### src/rtl/decode_issue.sv
`default_nettype none
// ============================================================================
// decode_issue : instruction decode / register read / issue with 2-entry skid
//                buffer and same-cycle write-back bypass
// Revision     : 1.0
// ============================================================================
module decode_issue #(
  parameter int DBITS               = 32,
  parameter int INST_BIT_WIDTH      = 32,
  parameter int REG_INDEX_BIT_WIDTH = 4,
  parameter int OP_BIT_WIDTH        = 4
) (
  input  logic                           clk,
  input  logic                           reset,
  input  logic                           flush,
  // Fetch side
  input  logic                           in_valid,
  output logic                           in_ready,
  input  logic [INST_BIT_WIDTH-1:0]      in_inst,
  input  logic [DBITS-1:0]               in_pc,
  // Register file read
  output logic [REG_INDEX_BIT_WIDTH-1:0] rf_idx1,
  output logic [REG_INDEX_BIT_WIDTH-1:0] rf_idx2,
  output logic [REG_INDEX_BIT_WIDTH-1:0] rf_idxd,
  input  logic [DBITS-1:0]               rf_data1,
  input  logic [DBITS-1:0]               rf_data2,
  input  logic [DBITS-1:0]               rf_datad,
  // Write-back bypass
  input  logic                           wb_en,
  input  logic [REG_INDEX_BIT_WIDTH-1:0] wb_idx,
  input  logic [DBITS-1:0]               wb_data,
  // Execute side
  output logic                           out_valid,
  input  logic                           out_ready,
  output logic [DBITS-1:0]               out_regd,
  output logic [DBITS-1:0]               out_reg1,
  output logic [DBITS-1:0]               out_reg2,
  output logic [DBITS-1:0]               out_imm32,
  output logic [DBITS-1:0]               out_pc,
  output logic [15:0]                    out_immHi,
  output logic                           out_useZero,
  output logic                           out_useImm,
  output logic                           out_isMvhi,
  output logic                           out_isBranchOrCond,
  output logic [OP_BIT_WIDTH-1:0]        out_opAlu,
  output logic [OP_BIT_WIDTH-1:0]        out_opCond,
  output logic [REG_INDEX_BIT_WIDTH-1:0] out_rd,
  output logic                           out_wrReg,
  output logic                           out_isLoad,
  output logic                           out_isStore,
  output logic                           out_isBranch,
  output logic                           out_isJal,
  output logic                           out_illegal
);

  localparam logic [3:0] OP1_ALUR  = 4'b0000;
  localparam logic [3:0] OP1_ALUI  = 4'b1000;
  localparam logic [3:0] OP1_CMPR  = 4'b0010;
  localparam logic [3:0] OP1_CMPI  = 4'b1010;
  localparam logic [3:0] OP1_BCOND = 4'b0110;
  localparam logic [3:0] OP1_SW    = 4'b0101;
  localparam logic [3:0] OP1_LW    = 4'b1001;
  localparam logic [3:0] OP1_JAL   = 4'b1011;

  typedef struct packed {
    logic [DBITS-1:0]               regd;
    logic [DBITS-1:0]               reg1;
    logic [DBITS-1:0]               reg2;
    logic [DBITS-1:0]               imm32;
    logic [DBITS-1:0]               pc;
    logic [15:0]                    imm_hi;
    logic                           use_zero;
    logic                           use_imm;
    logic                           is_mvhi;
    logic                           is_branch_or_cond;
    logic [OP_BIT_WIDTH-1:0]        op_alu;
    logic [OP_BIT_WIDTH-1:0]        op_cond;
    logic [REG_INDEX_BIT_WIDTH-1:0] rd;
    logic                           wr_reg;
    logic                           is_load;
    logic                           is_store;
    logic                           is_branch;
    logic                           is_jal;
    logic                           illegal;
  } issue_t;

  // Instruction fields
  logic [3:0]                     op1;
  logic [3:0]                     op2;
  logic [REG_INDEX_BIT_WIDTH-1:0] rd;
  logic [REG_INDEX_BIT_WIDTH-1:0] rs1;
  logic [REG_INDEX_BIT_WIDTH-1:0] rs2;
  logic [15:0]                    imm16;

  assign op1   = in_inst[31:28];
  assign op2   = in_inst[27:24];
  assign rd    = in_inst[23:20];
  assign rs1   = in_inst[19:16];
  assign rs2   = in_inst[15:12];
  assign imm16 = in_inst[15:0];

  assign rf_idx1 = rs1;
  assign rf_idx2 = rs2;
  assign rf_idxd = rd;

  function automatic logic [DBITS-1:0] bypass(
    input logic                           en,
    input logic [REG_INDEX_BIT_WIDTH-1:0] widx,
    input logic [DBITS-1:0]               wdata,
    input logic [REG_INDEX_BIT_WIDTH-1:0] ridx,
    input logic [DBITS-1:0]               rdata
  );
    return (en && (widx == ridx)) ? wdata : rdata;
  endfunction

  // Decode
  issue_t dec;
  logic   is_branch_raw;
  logic   is_sw_raw;
  logic   legal;
  logic   wr_reg_raw;

  always_comb begin
    is_branch_raw = op1[2] & ~op1[0];
    is_sw_raw     = op1[2] & op1[0];
    legal         = 1'b0;
    wr_reg_raw    = 1'b0;

    case (op1)
      OP1_ALUR: begin
        wr_reg_raw = 1'b1;
        legal = (op2 == 4'h0) || (op2 == 4'h1) || (op2 == 4'h4) || (op2 == 4'h5) ||
                (op2 == 4'h6) || (op2 == 4'hC) || (op2 == 4'hD) || (op2 == 4'hE);
      end
      OP1_ALUI: begin
        wr_reg_raw = 1'b1;
        legal = (op2 == 4'h0) || (op2 == 4'h1) || (op2 == 4'h4) || (op2 == 4'h5) ||
                (op2 == 4'h6) || (op2 == 4'hC) || (op2 == 4'hD) || (op2 == 4'hE) ||
                (op2 == 4'hB);
      end
      OP1_CMPR, OP1_CMPI: begin
        wr_reg_raw = 1'b1;
        legal      = (op2 != 4'h4) && (op2 != 4'hC);
      end
      OP1_BCOND: legal = (op2 != 4'h4) && (op2 != 4'hC);
      OP1_SW:    legal = (op2 == 4'h0);
      OP1_LW, OP1_JAL: begin
        wr_reg_raw = 1'b1;
        legal      = (op2 == 4'h0);
      end
      default: legal = 1'b0;
    endcase

    dec                   = '0;
    dec.regd              = bypass(wb_en, wb_idx, wb_data, rd,  rf_datad);
    dec.reg1              = bypass(wb_en, wb_idx, wb_data, rs1, rf_data1);
    dec.reg2              = bypass(wb_en, wb_idx, wb_data, rs2, rf_data2);
    dec.imm32             = {{(DBITS-16){imm16[15]}}, imm16};
    dec.pc                = in_pc;
    dec.imm_hi            = imm16;
    dec.is_mvhi           = op1[3] & ~op1[1] & op2[1] & op2[0];
    dec.use_zero          = (is_branch_raw & op2[2]) | dec.is_mvhi;
    dec.use_imm           = op1[3] | is_sw_raw;
    dec.is_branch_or_cond = op1[1] & ~op1[0];
    dec.op_alu            = dec.is_branch_or_cond ? 4'b0001 : op2;
    dec.op_cond           = op2;
    dec.rd                = rd;
    // Illegal encodings still issue, but with every side effect suppressed
    dec.illegal           = ~legal;
    dec.wr_reg            = legal & wr_reg_raw;
    dec.is_load           = legal & (op1 == OP1_LW);
    dec.is_store          = legal & (op1 == OP1_SW);
    dec.is_branch         = legal & (op1 == OP1_BCOND);
    dec.is_jal            = legal & (op1 == OP1_JAL);
  end

  // Two-entry buffer: main drives the outputs, skid absorbs one beat of backpressure
  issue_t main_q, main_d;
  issue_t skid_q, skid_d;
  logic   main_valid_q, main_valid_d;
  logic   skid_valid_q, skid_valid_d;
  logic   accept;
  logic   pop;

  assign in_ready = ~skid_valid_q;
  assign accept   = in_valid & in_ready;
  assign pop      = main_valid_q & out_ready;

  always_comb begin
    main_d       = main_q;
    skid_d       = skid_q;
    main_valid_d = main_valid_q;
    skid_valid_d = skid_valid_q;

    if (flush) begin
      main_valid_d = 1'b0;
      skid_valid_d = 1'b0;
    end else begin
      if (pop) begin
        if (skid_valid_q) begin
          main_d       = skid_q;
          skid_valid_d = 1'b0;
        end else begin
          main_valid_d = 1'b0;
        end
      end
      // accept implies skid empty, so a popping main is free for the new entry
      if (accept) begin
        if (!main_valid_q || pop) begin
          main_d       = dec;
          main_valid_d = 1'b1;
        end else begin
          skid_d       = dec;
          skid_valid_d = 1'b1;
        end
      end
    end
  end

  always_ff @(posedge clk or posedge reset) begin
    if (reset) begin
      main_q       <= '0;
      skid_q       <= '0;
      main_valid_q <= 1'b0;
      skid_valid_q <= 1'b0;
    end else begin
      main_q       <= main_d;
      skid_q       <= skid_d;
      main_valid_q <= main_valid_d;
      skid_valid_q <= skid_valid_d;
    end
  end

  assign out_valid          = main_valid_q;
  assign out_regd           = main_q.regd;
  assign out_reg1           = main_q.reg1;
  assign out_reg2           = main_q.reg2;
  assign out_imm32          = main_q.imm32;
  assign out_pc             = main_q.pc;
  assign out_immHi          = main_q.imm_hi;
  assign out_useZero        = main_q.use_zero;
  assign out_useImm         = main_q.use_imm;
  assign out_isMvhi         = main_q.is_mvhi;
  assign out_isBranchOrCond = main_q.is_branch_or_cond;
  assign out_opAlu          = main_q.op_alu;
  assign out_opCond         = main_q.op_cond;
  assign out_rd             = main_q.rd;
  assign out_wrReg          = main_q.wr_reg;
  assign out_isLoad         = main_q.is_load;
  assign out_isStore        = main_q.is_store;
  assign out_isBranch       = main_q.is_branch;
  assign out_isJal          = main_q.is_jal;
  assign out_illegal        = main_q.illegal;

endmodule
`default_nettype wire

### config.mk
export PLATFORM = ihp-sg13g2
export DESIGN_NAME = decode_issue
export DESIGN_NICKNAME = d
export VERILOG_FILES = /design/src/rtl/decode_issue.sv
export SDC_FILE = /design/constraint.sdc
export NUM_CORES = 1
export LEC_CHECK = 0
export ABC_AREA = 1
export BUFFER_PORTS_ARGS = -buffer_cell sg13g2_buf_2
export CAP_MARGIN = 0
export CORE_AREA = 18 18 274 252
export DETAILED_ROUTE_END_ITERATION = 6
export DIE_AREA = 0 0 292 270
export PLACE_DENSITY_LB_ADDON = 0.08
export SETUP_SLACK_MARGIN = 0.5
export SYNTH_ARGS = -nofsm -noshare
export SYNTH_HDL_FRONTEND = slang
export SYNTH_SLANG_ARGS = --single-unit
### constraint.sdc
create_clock -name clk -period 9.61 [get_ports clk]
set_clock_uncertainty 0.05 [all_clocks]
set_input_delay 0.961 -clock clk [delete_from_list [all_inputs] [get_ports clk]]
set_output_delay 0.961 -clock clk [all_outputs]
set_load 0.01 [all_outputs]
* Word-level counts from Yosys, hierarchy flattened *
Index checks and enable logic that the tools add are counted.

storage, ports and cells
  word-level logic and storage cells = 121
  input port bits = 202
  register bits after elaboration = 382
  output and inout bits = 212

cells by class
  mux-type cells = 19
  bitwise logic cells = 22
  eq/ne operators = 20
  reduce and logical (&&, ||, !) cells = 20

operators by type and width
  kind                  number
  $mux W198             4
  $mux W32              3
  $eq A4 B4 Y1 const B  8
  $eq A4 B3 Y1 const B  5
  $and A1 B1 Y1         14
  $eq A4 B4 Y1          3
  $mux W1               10
  $logic_or A1 B1 Y1    9
  $logic_not A4 Y1      2
  $not A1 Y1            6
  $reduce_or A3 Y1      2
  $reduce_or A6 Y1      1
  $eq A4 B1 Y1 const B  1
  $eq A4 B2 Y1 const B  1
  $logic_and A1 B1 Y1   4
  $mux W4               1
  $ne A4 B3 Y1 const B  1
  $ne A4 B4 Y1 const B  1
  $pmux W1 S4           1
  $reduce_and A3 Y1     1
  $or A1 B1 Y1          2
  $logic_not A1 Y1      1

* Logic depth before layout (Yosys ltp) *
Gate-level depths: netlist (run 1).

  depth after elaboration = 13
  depth in mapped cells = 12
  depth with buffers taken out = 10

* Worst setup path before layout (run 1) *
Ideal clock, no wire load.

  kind = in2out
  start = in in_inst[16]
  end = out rf_idx1[0]
  stages on the path = 1
  path buffers = 1
  arrival time = 1.029 ns
  setup slack = 7.570 ns
  required time = 8.599 ns
  cells stage by stage = buf_1

RTL lines
  what                RTL line  source
  start: declaration  19        input logic [INST_BIT_WIDTH-1:0] in_inst,
  end: declaration    22        output logic [REG_INDEX_BIT_WIDTH-1:0] rf_idx1,

No word-level cell between the ends.

==> summary.md, run 1 <==
| Metric | Value |
|---|---|
| Outcome | finished clean |
| Cts repair resizes | 0 |
| Global placer's final weighted congestion | 0.5915 |
| Mapped Cells | between 1500 and 2000 |
| Average via count per standard cell | slightly above 6 |
| Wire length on Metal2 | approximately 39 mm |
| Crit path arrival time | 3.09 ns |
| Tap cells | 0 |
| Nature of the critical path endpoint | async pin |
| Global route total overflow | 0 |
| Number of vias after detailed routing | between 15000 and 20000 |
| Share of the clock period used by the worst path after layout | a little under a third |
| Worst Setup Path Type | input port to async pin |
| Syn_nets | 2111 |
| Total number of yosys warnings | 1 |
| Combined global-route utilization of all metal layers | approximately 12% |
| Clock input transition at the sequential cells of the worst setup and hold paths | 0.03 ns |
| Sink count of the clock tree | 365 |
| Detailed Routing Iterations Pass 1 | 4 |
| Reg-to-reg setup timing slack | about 7.4 ns |
| Setup fix buffers added after clock tree synthesis | 0 |
| Measured slew at the worst slew-check pin | approximately 0.28 ns |
| Worst setup SP type | input port |
| Final HPWL DP | slightly above 60 mm |
| Highest net fanout along the worst path | 8 |
| Total Negative Setup Slacks | 0 ns |
| Vias in the first global route | around 16000 |
| Largest net degree at the start of global routing | 9 |
| Number of max-slew violations in the final report | 0 |
| CTS max path bufs | 3 |
| Worst min-delay path category | flip-flop to flip-flop |
| Library cell used as clock root buffer | buf_8 |
| Max Used Layer | Metal4 |
| Quantity of hold-fixing buffers added after cts | 0 |
| Wire length of the first global-routing pass | 114.8 mm |
| Pwr/cell area | roughly 110 nW/um^2 |
| Area after detailed placement | 35820 um^2 |
| Antenna violations before repair | 0 |
| List of most frequent post-synthesis cells | nand2_1 (387), dfrbpq_1 (365), a21oi_1 (312) |
| Routed wire length | 75.87 mm |
| Number of distinct library cells after synthesis | 26 |
| Top cell type's share of synthesized area | ~56% |
| Nets | 2679 |
| Wire length on Metal3 | roughly 35 mm |
| Total number of H-tree levels | 3 |
| Number of nets still failing antenna checks after routing | 0 |
| Die extent in x | 292 um |
| Portion of the post-synthesis area used by sequential elements | a little under three fifths |
| Row count | 61 |
| Unrepaired setup endpoints after global routing | no |
| Die area | ~80000 um^2 |
| Fraction of layout instances using a drive strength above 1 | a little over 20% |
| Post-route design area | 38230 um^2 |
| Io pins | roughly 410 |
| Multiplexer fraction of the synthesized cell area | 5.707% |
| Total of endpoints with negative setup slack in the final report | 0 |
| Share of the synthesized netlist area taken by xor and xnor gates | 0.2712% |
| Area grow syn2layout | 19.05% |
| Utilization of the core after routing | 64.93% |
| Cell type with the largest total area after synthesis | dfrbpq_1 |
| Simple-Gate Fraction of Synth Area | 13.38% |
| Post-synthesis compound-gate area fraction | between 10% and 20% |
| # DRC | 0 |
| Total power | around 4.3 mW |
| Clock buffers created by TritonCTS | 55 |
| Routed wirelength normalized by instance count | around 30 um |
| Routed length on Metal4 | roughly 1.6 mm |
| Clock latency on the worst-skew pair | approximately 0.32 ns |
| CTS tree | built |
| CP required | a little under 10 ns |
| First-iteration detailed-routing DRC count | about 750 |
| Pins over their fanout limit | 0 |
| Combined area of all synthesized cells | 32110 um^2 |
| Starting Density | about 55% |
| Synthesis-stage register bit count | approximately 370 |
| Most instantiated library cell after synthesis | nand2_1 |
| Max VDD drop | ~0.0032 V |
| Final Hold Fails | 0 |
| Area contributors post-synth | dfrbpq_1 (56%), a21oi_1 (8.8%), nand2_1 (8.7%) |
| Max-cap check violation count | 0 |
| # port buffers | 413 |
| Synthesized area per cell | 16.82 um^2 |
| Primary FF master, synth | dfrbpq_1 |
| Combinational family with the most area after synthesis | compound AO/OA/AOI/OAI gates |
| Standby leakage power | around 1500 nW |
| Post-layout min period | ~3.0 ns |
| Max Clk Rate | roughly 0.33 GHz |
| Remaining max-slew budget at the tightest pin | about nine tenths |
| Antenna diode count | 0 |
| Die extent in y | ~270 um |
| Total core area | between 50000 and 60000 um^2 |
## state kept, by name, summed over array words and instances (netlist names), 4 cells and up
signal      count
skid_q        166
out_imm32      32
out_pc         32
out_reg1       32
out_reg2       32
out_regd       32
out_immHi      15
out_opAlu       4
out_opCond      4
out_rd          4
## cell type report
type | count | area [um^2]
Fill cell | 2957 | 20650
Clock buffer | 58 | 2413
Sequential cell | 365 | 17880
Multi-Input combinational cell | 1265 | 11660
Timing Repair Buffer | 660 | 5539
Inverter | 130 | 738.5
## worst paths after layout
kind	startpoint	depth (start not counted)	end
max	reset	11	out_pc[27]
min	out_pc[5]	2	out_pc[5]
min in group asynchronous	reset	3	skid_q[129]
max reg2reg	skid_valid_q	12	out_reg1[26]
min reg2reg	out_pc[5]	2	out_pc[5]
max in group clk	flush	13	out_pc[19]
## where the power goes
part	total [mW]	switching (mW)	internal, mW
Clock	1.23	0.435	0.798
Combinational	0.505	0.274	0.230
Sequential	2.57	0.117	2.45
Total	4.30	0.826	3.48
## kinds of logic (layout without fill, tap and decap cells)
kind of cell           after synthesis  in the layout
flip-flops                         365            365
XOR/XNOR                             6              6
AO/OA/AOI/OAI                      580            580
multiplexers                       101            101
AND/OR/NAND/NOR                    578            578
buffers and inverters              279            848
## critical path, cell delays in order
cell,delay [ns]
buf_2,0.06
inv_1,0.05
buf_1,0.19
buf_1,0.25
buf_1,0.21
buf_1,0.25
buf_1,0.23
buf_1,0.19
buf_1,0.22
buf_1,0.22
buf_1,0.25
## metal layers
layer | up-vias | global-route usage (%)
Metal1 | 7779 | -
Metal4 | 0 | 0.1524
Metal2 | 7160 | 29.67
Metal5 | - | 0
Metal3 | 265 | 20.47
## layout by cell type, fill, tap and decap left out, types with 10 or more instances in the layout
cell type	netlist	layout
a21oi_1	312	312
a21oi_2	14	14
a22oi_1	53	53
buf_1	44	247
buf_16	0	48
buf_2	48	413
buf_8	28	10
dfrbpq_1	365	365
inv_1	123	123
mux2_1	101	101
nand2_1	387	387
nand3_1	13	13
nor2_1	148	148
nor3_1	13	13
o21ai_1	199	199
## stage by stage
| step | cells | setup slack [ns] | hold WS, ns |
|---|---|---|---|
| global placement | 2420 | 6.346 | 0.2275 |
| global route | 2478 | 6.442 | 0.2510 |
| CTS | 2478 | 6.630 | 0.2385 |
| finish | 2478 | 6.611 | 0.2363 |
| floorplan | 1909 | 2.247 | 0.2175 |
| detailed placement | 2420 | 6.269 | 0.2308 |
(Power assumes the default switching activity.)
==> run 2, diff against run 1 <==
Clock period 9.61 ns to 2.8 ns, I/O delays scaled along.
==> run 2 against run 1 <==
  * Worst setup slack worse by 5.8 ns
  * Clock power rose to 3.5 times the previous value
  * Hold slack worse by 0.14 ns
  * Wire length increased by 1.2%
  * Cell area up 0.24%
  * Critical path depth unchanged
  * First-iteration DRC count rose by 23%
  * Sequential share of layout area fell by 0.11 points
  * Register-to-register slack got worse by 6.5 ns
  * Sequential cell count stayed put
  * Via count rose by 0.55%
==> summary.md, run 2 (same netlist as run 1, synthesis figures left out) <==
| Metric | Value |
|---|---|
| Outcome | finished clean (unchanged) |
| Pwr/cell area | 386.0 nW/um^2 (was 112.6 nW/um^2) |
| CP required | 2.96 ns (was 9.70 ns) |
| Sink count of the clock tree | 365 (unchanged) |
| Library cell used as clock root buffer | buf_8 (unchanged) |
| Row count | 61 (unchanged) |
| Final Hold Fails | 0 (unchanged) |
| # DRC | 0 (unchanged) |
| Number of max-slew violations in the final report | 0 (unchanged) |
| Fraction of layout instances using a drive strength above 1 | 20.71% (was 20.26%) |
| Clock buffers created by TritonCTS | 55 (unchanged) |
| Total of endpoints with negative setup slack in the final report | 0 (unchanged) |
| Detailed Routing Iterations Pass 1 | 4 (unchanged) |
| Max Clk Rate | approximately 0.52 GHz |
| Die area | 78840 um^2 (unchanged) |
| CTS tree | built (unchanged) |
| Standby leakage power | 1527 nW (was 1541 nW) |
| Routed wirelength normalized by instance count | 30.86 um (was 30.62 um) |
| Wire length of the first global-routing pass | 114.4 mm (was 114.8 mm) |
| Worst Setup Path Type | flip-flop to flip-flop (was input port to async pin) |
| Most common cell after layout, fill and taps aside | buf_2 (unchanged) |
| # port buffers | 413 (unchanged) |
| CTS max path bufs | 3 (unchanged) |
| Starting Density | 54.54% (unchanged) |
| Worst setup SP type | flip-flop (was input port) |
| Share of the clock period used by the worst path after layout | 69.29% |
| Routed length on Metal4 | 1.782 mm (was 1.639 mm) |
| Number of fillers in the final layout | 3004 (was 2957) |
| Total Negative Setup Slacks | 0 ns (unchanged) |
| Max VDD drop | 0.008757 V (was 0.003241 V) |
| Die extent in y | 270 um (unchanged) |
| Clock input transition at the sequential cells of the worst setup and hold paths | 0.03 ns (about the same) |
| Max-cap check violation count | 0 (unchanged) |
| Total number of H-tree levels | 3 (unchanged) |
| Final HPWL DP | 61.80 mm (was 61.17 mm) |
| Wire length on Metal3 | 35.83 mm (was 35.33 mm) |
| Global route total overflow | 0 (unchanged) |
| Nets | 2688 (was 2679) |
| Measured slew at the worst slew-check pin | 0.2823 ns (was 0.2848 ns) |
| Tap cells | 0 (unchanged) |
| Total core area | 58880 um^2 (unchanged) |
| Wire length on Metal2 | 39.12 mm (was 38.90 mm) |
| Routed wire length | 76.74 mm (was 75.87 mm) |
| Antenna violations before repair | 0 (unchanged) |
| Nature of the critical path endpoint | flip-flop (was async pin) |
| Remaining max-slew budget at the tightest pin | 88.74% (was 88.64%) |
| Average via count per standard cell | 6.147 (was 6.136) |
| Quantity of hold-fixing buffers added after cts | 0 (unchanged) |
| Vias in the first global route | 15910 (was 16000) |
| Number of flip-flops under the largest register name | 166 (unchanged) |
| Unrepaired setup endpoints after global routing | no (unchanged) |
| Area grow syn2layout | 19.33% (was 19.05%) |
| Biggest register | skid_q (unchanged) |
| Number of vias after detailed routing | 15290 (was 15200) |
| Area after detailed placement | 35910 um^2 (was 35820 um^2) |
| Worst min-delay path category | input port to flip-flop (was flip-flop to flip-flop) |
| Crit path arrival time | 2.10 ns (was 3.09 ns) |
| Largest net degree at the start of global routing | 9 (unchanged) |
| First-iteration detailed-routing DRC count | 920 (was 746) |
| Setup fix buffers added after clock tree synthesis | 0 (unchanged) |
| Post-route design area | 38320 um^2 (was 38230 um^2) |
| Clock latency on the worst-skew pair | 0.32 ns (about the same) |
| Antenna diode count | 0 (unchanged) |
| Cts repair resizes | 0 (unchanged) |
| Combined global-route utilization of all metal layers | 12.30% (was 12.35%) |
| Highest net fanout along the worst path | 8 (unchanged) |
| Number of nets still failing antenna checks after routing | 0 (unchanged) |
| Leading cell types in the layout, fill and taps excluded | buf_2 (425), nand2_1 (387), dfrbpq_1 (365), a21oi_1 (312), buf_1 (244) (was buf_2 (413), nand2_1 (387), dfrbpq_1 (365), a21oi_1 (312), buf_1 (247)) |
| Post-layout min period | slightly below 2 ns |
| Global placer's final weighted congestion | 0.5954 (was 0.5915) |
| Die extent in x | 292 um (unchanged) |
| Pins over their fanout limit | 0 (unchanged) |
| Io pins | 414 (unchanged) |
[run 2: final timing paths]
check / startpoint / end / slack [ns] / cells after the start
setup reg to reg: skid_valid_q / out_reg1[8] / 0.86 / 11
hold / removal: flush / out_valid / 0.09 / 2
min in group asynchronous: reset / out_opAlu[1] / 0.17 / 2
max in group asynchronous: reset / skid_q[187] / 1.61 / 6
setup / recovery: skid_valid_q / out_reg1[8] / 0.86 / 11
hold reg to reg: out_pc[13] / out_pc[13] / 0.24 / 2
[run 2: metal layers]
| metal | track usage, % | part of all wire (%) |
|---|---|---|
| Metal5 | 0 | 0.012 |
| Metal3 | 20.60 | 47 |
| Metal2 | 29.34 | 51 |
| Metal4 | 0.08711 | 2.3 |
[run 2: power breakdown]
| part | internal (mW) | total, mW | switching (mW) |
|---|---|---|---|
| sequential | 8.40 | 8.80 | 0.399 |
| clock | 2.74 | 4.25 | 1.51 |
| combinational | 0.793 | 1.74 | 0.942 |
| total | 11.9 | 14.8 | 2.85 |
[run 2: layout make-up]
cell class	count	area, um^2	area share [%]
Timing Repair Buffer	669	5626	14.68
Multi-Input combinational cell	1265	11660	30.42
Sequential cell	365	17880	46.66
Clock buffer	58	2413	6.297
Inverter	130	743.9	1.941
[run 2: critical path: stages (launching register included)]
cell and delay (ns):
dfrbpq_1 0.20, inv_1 0.06, nor2_2 0.13, buf_1 0.22, buf_1 0.21, buf_1 0.22, buf_1 0.23, buf_1 0.23
nand2_1 0.09, a21oi_1 0.10, nand2_1 0.07, nand2_1 0.03
[run 2: per-stage QoR]
step                      std cells  hold slack (ns)  util [%]  worst slack (ns)  power [mW]
final                          2487          0.09244     65.08            0.8599       14.79
after global routing           2487          0.04734     65.08            0.6956       15.25
after CTS                      2487          0.05635     65.08            0.8854       14.81
after detailed placement       2429           0.2315     60.99            0.7537       10.58
after global placement         2429           0.2278     60.99            0.7989       10.52
after floorplan                1909           0.2175         -            0.6814       9.745
==> run 3, diff against run 2 <==
Settings changed: CORE_AREA 18 18 274 252 to 18 18 287 263, DIE_AREA 0 0 292 270 to 0 0 305 281.
Clock period 2.8 ns to 1.7 ns, I/O delays scaled along.
==> run 3 against run 2 <==
  * Register-to-register slack worse by 0.36 ns
  * Fmax up 61%
  * Critical path depth unchanged
  * Critical endpoint is now out_isBranch
  * Die area grew 8.7%
  * Worst setup slack got worse by 0.36 ns
  * Power increased by 68%
  * Sequential cell count unchanged
  * Hold slack worse by 0.061 ns
  * Highest routed layer unchanged
  * First-iteration DRC count fell by 5.3%
  * Utilization is essentially flat
  * Combinational power grew 89%
  * Largest power group unchanged
==> summary.md, run 3 (same netlist as run 1, synthesis figures left out) <==
| Metric | Value |
|---|---|
| Highest net fanout along the worst path | 7 (was 8) |
| Outcome | finished clean (unchanged) |
| Standby leakage power | 1752 nW (was 1527 nW) |
| # port buffers | 413 (unchanged) |
| CP required | 1.86 ns (was 2.96 ns) |
| Die extent in x | 305 um (was 292 um) |
| Worst setup SP type | flip-flop (unchanged) |
| Fraction of layout instances using a drive strength above 1 | 29.57% (was 20.71%) |
| Biggest register | skid_q (unchanged) |
| Routed wirelength normalized by instance count | 31.63 um (was 30.86 um) |
| # DRC | 0 (unchanged) |
| Total core area | 64910 um^2 (was 58880 um^2) |
| CTS tree | built (unchanged) |
| Clock buffers created by TritonCTS | 55 (unchanged) |
| Max Clk Rate | 0.8303 GHz (was 0.5154 GHz) |
| Sink count of the clock tree | 365 (unchanged) |
| Total number of H-tree levels | 3 (unchanged) |
| Combined global-route utilization of all metal layers | 12.07% (was 12.30%) |
| Max VDD drop | 0.01453 V (was 0.008757 V) |
| Remaining max-slew budget at the tightest pin | 87.13% (was 88.74%) |
| Average via count per standard cell | 6.098 (was 6.147) |
| Nets | 2832 (was 2688) |
| Leading cell types in the layout, fill and taps excluded | buf_2 (479), nand2_1 (374), dfrbpq_1 (363), a21oi_1 (239), o21ai_1 (199) (was buf_2 (425), nand2_1 (387), dfrbpq_1 (365), a21oi_1 (312), buf_1 (244)) |
| Antenna violations before repair | 0 (unchanged) |
| Antenna diode count | 0 (unchanged) |
| Number of vias after detailed routing | 16040 (was 15290) |
| Final Hold Fails | 0 (unchanged) |
| Area grow syn2layout | 31.46% (was 19.33%) |
| Post-Route Hold Slack | 0.03173 ns (was 0.09244 ns) |
| Wire length on Metal2 | 42.42 mm (was 39.12 mm) |
| Io pins | 414 (unchanged) |
| Measured slew at the worst slew-check pin | 0.3228 ns (was 0.2823 ns) |
| Clock latency on the worst-skew pair | 0.32 ns (about the same) |
| Routed length on Metal4 | 2.397 mm (was 1.782 mm) |
| Tap cells | 0 (unchanged) |
| Nature of the critical path endpoint | flip-flop (unchanged) |
| Post-layout min period | 1.204 ns (was 1.940 ns) |
| Number of nets still failing antenna checks after routing | 0 (unchanged) |
| Wire length of the first global-routing pass | 121.5 mm (was 114.4 mm) |
| Routed wire length | 83.21 mm (was 76.74 mm) |
| Unrepaired setup endpoints after global routing | yes (was no) |
| Number of max-slew violations in the final report | 0 (unchanged) |
| Library cell used as clock root buffer | buf_8 (unchanged) |
| Global route total overflow | 0 (unchanged) |
| Max-cap check violation count | 0 (unchanged) |
| Crit path arrival time | 1.36 ns (was 2.10 ns) |
| Final worst slack | 0.4956 ns (was 0.8599 ns) |
| Pwr/cell area | 588.2 nW/um^2 (was 386.0 nW/um^2) |
| Clock input transition at the sequential cells of the worst setup and hold paths | 0.03 ns (about the same) |
| Final HPWL DP | 64.59 mm (was 61.80 mm) |
| First-iteration detailed-routing DRC count | 871 (was 920) |
| Most common cell after layout, fill and taps aside | buf_2 (unchanged) |
| Detailed Routing Iterations Pass 1 | 5 (was 4) |
| Total of endpoints with negative setup slack in the final report | 0 (unchanged) |
| Row count | 64 (was 61) |
| Worst min-delay path category | input port to flip-flop (unchanged) |
| Starting Density | 49.47% (was 54.54%) |
| Pins over their fanout limit | 0 (unchanged) |
| CTS max path bufs | 3 (unchanged) |
| Die extent in y | 281 um (was 270 um) |
| Largest net degree at the start of global routing | 9 (unchanged) |
| Post-Place Worst Slack | 0.09022 ns (was 0.7537 ns) |
| Number of flip-flops under the largest register name | 166 (unchanged) |
| Wire length on Metal3 | 38.39 mm (was 35.83 mm) |
| Die area | 85710 um^2 (was 78840 um^2) |
| Total Negative Setup Slacks | 0 ns (unchanged) |
| Worst Setup Path Type | flip-flop to flip-flop (unchanged) |
| Global placer's final weighted congestion | 0.6003 (was 0.5954) |
| Share of the clock period used by the worst path after layout | 70.85% (was 69.29%) |
| Vias in the first global route | 16580 (was 15910) |
==> run 3: where the power goes <==
part	internal, mW	switching, mW
sequential	13.8	0.698
clock	4.51	2.48
combinational	1.63	1.66
total	20.0	4.84
==> run 3: final timing paths <==
| check | start | endpoint | slack, ns | cells after the start |
|---|---|---|---|---|
| setup reg to reg | out_valid | out_isBranch | 0.50 | 11 |
| min in group asynchronous | reset | out_rd[1] | 0.16 | 3 |
| setup / recovery | out_valid | out_isBranch | 0.50 | 11 |
| max in group asynchronous | reset | skid_q[164] | 0.90 | 5 |
| hold / removal | in_inst[6] | skid_q[28] | 0.03 | 3 |
| hold reg to reg | out_opCond[2] | out_opCond[2] | 0.24 | 2 |
==> run 3: metrics by stage <==
stage	cells	util, %	power [mW]	cell area [um^2]
floorplan	1909	-	16.00	32140
global placement	2480	56.46	17.44	36650
detailed placement	2482	56.48	17.52	36670
CTS	2608	62.85	24.67	40800
global route	2631	65.04	25.61	42220
finish	2631	65.04	24.83	42220
==> run 3: worst max-delay path, stage by stage, from the launching register on <==
cell	delay, ns
dfrbpq_2	0.20
nand2_2	0.06
nor2_2	0.11
inv_4	0.05
nand2_2	0.04
nand2_2	0.10
buf_8	0.11
buf_16	0.08
buf_4	0.09
buf_2	0.09
a21oi_2	0.06
a22oi_1	0.05
==> run 3: layout make-up <==
type,count,area [um^2]
Clock buffer,58,2413
Fill cell,3230,22700
Inverter,130,792.9
Multi-Input combinational cell,1265,12120
Sequential cell,365,17880
Timing Repair Buffer,813,9001
==> run 3: per-layer routing <==
| layer | up-vias | track usage (%) | share of wire (%) |
|---|---|---|---|
| Metal1 | 8107 | - | - |
| Metal2 | 7623 | 28.44 | 51 |
| Metal3 | 311 | 20.36 | 46 |
| Metal4 | 2 | 0.2617 | 2.9 |
| Metal5 | - | 0 | 0.012 |
==> run 3: timing repair <==
item / 4_1_cts / 5_1_grt
setup buffers: 10 / 20
pin swaps: 14 / 43
cloned: 0 / 0
hold buffers: 58 / 3
hold endpoints to repair: 79 / 3
setup endpoints to repair: 299 / 297
gates resized for setup: 158 / 181
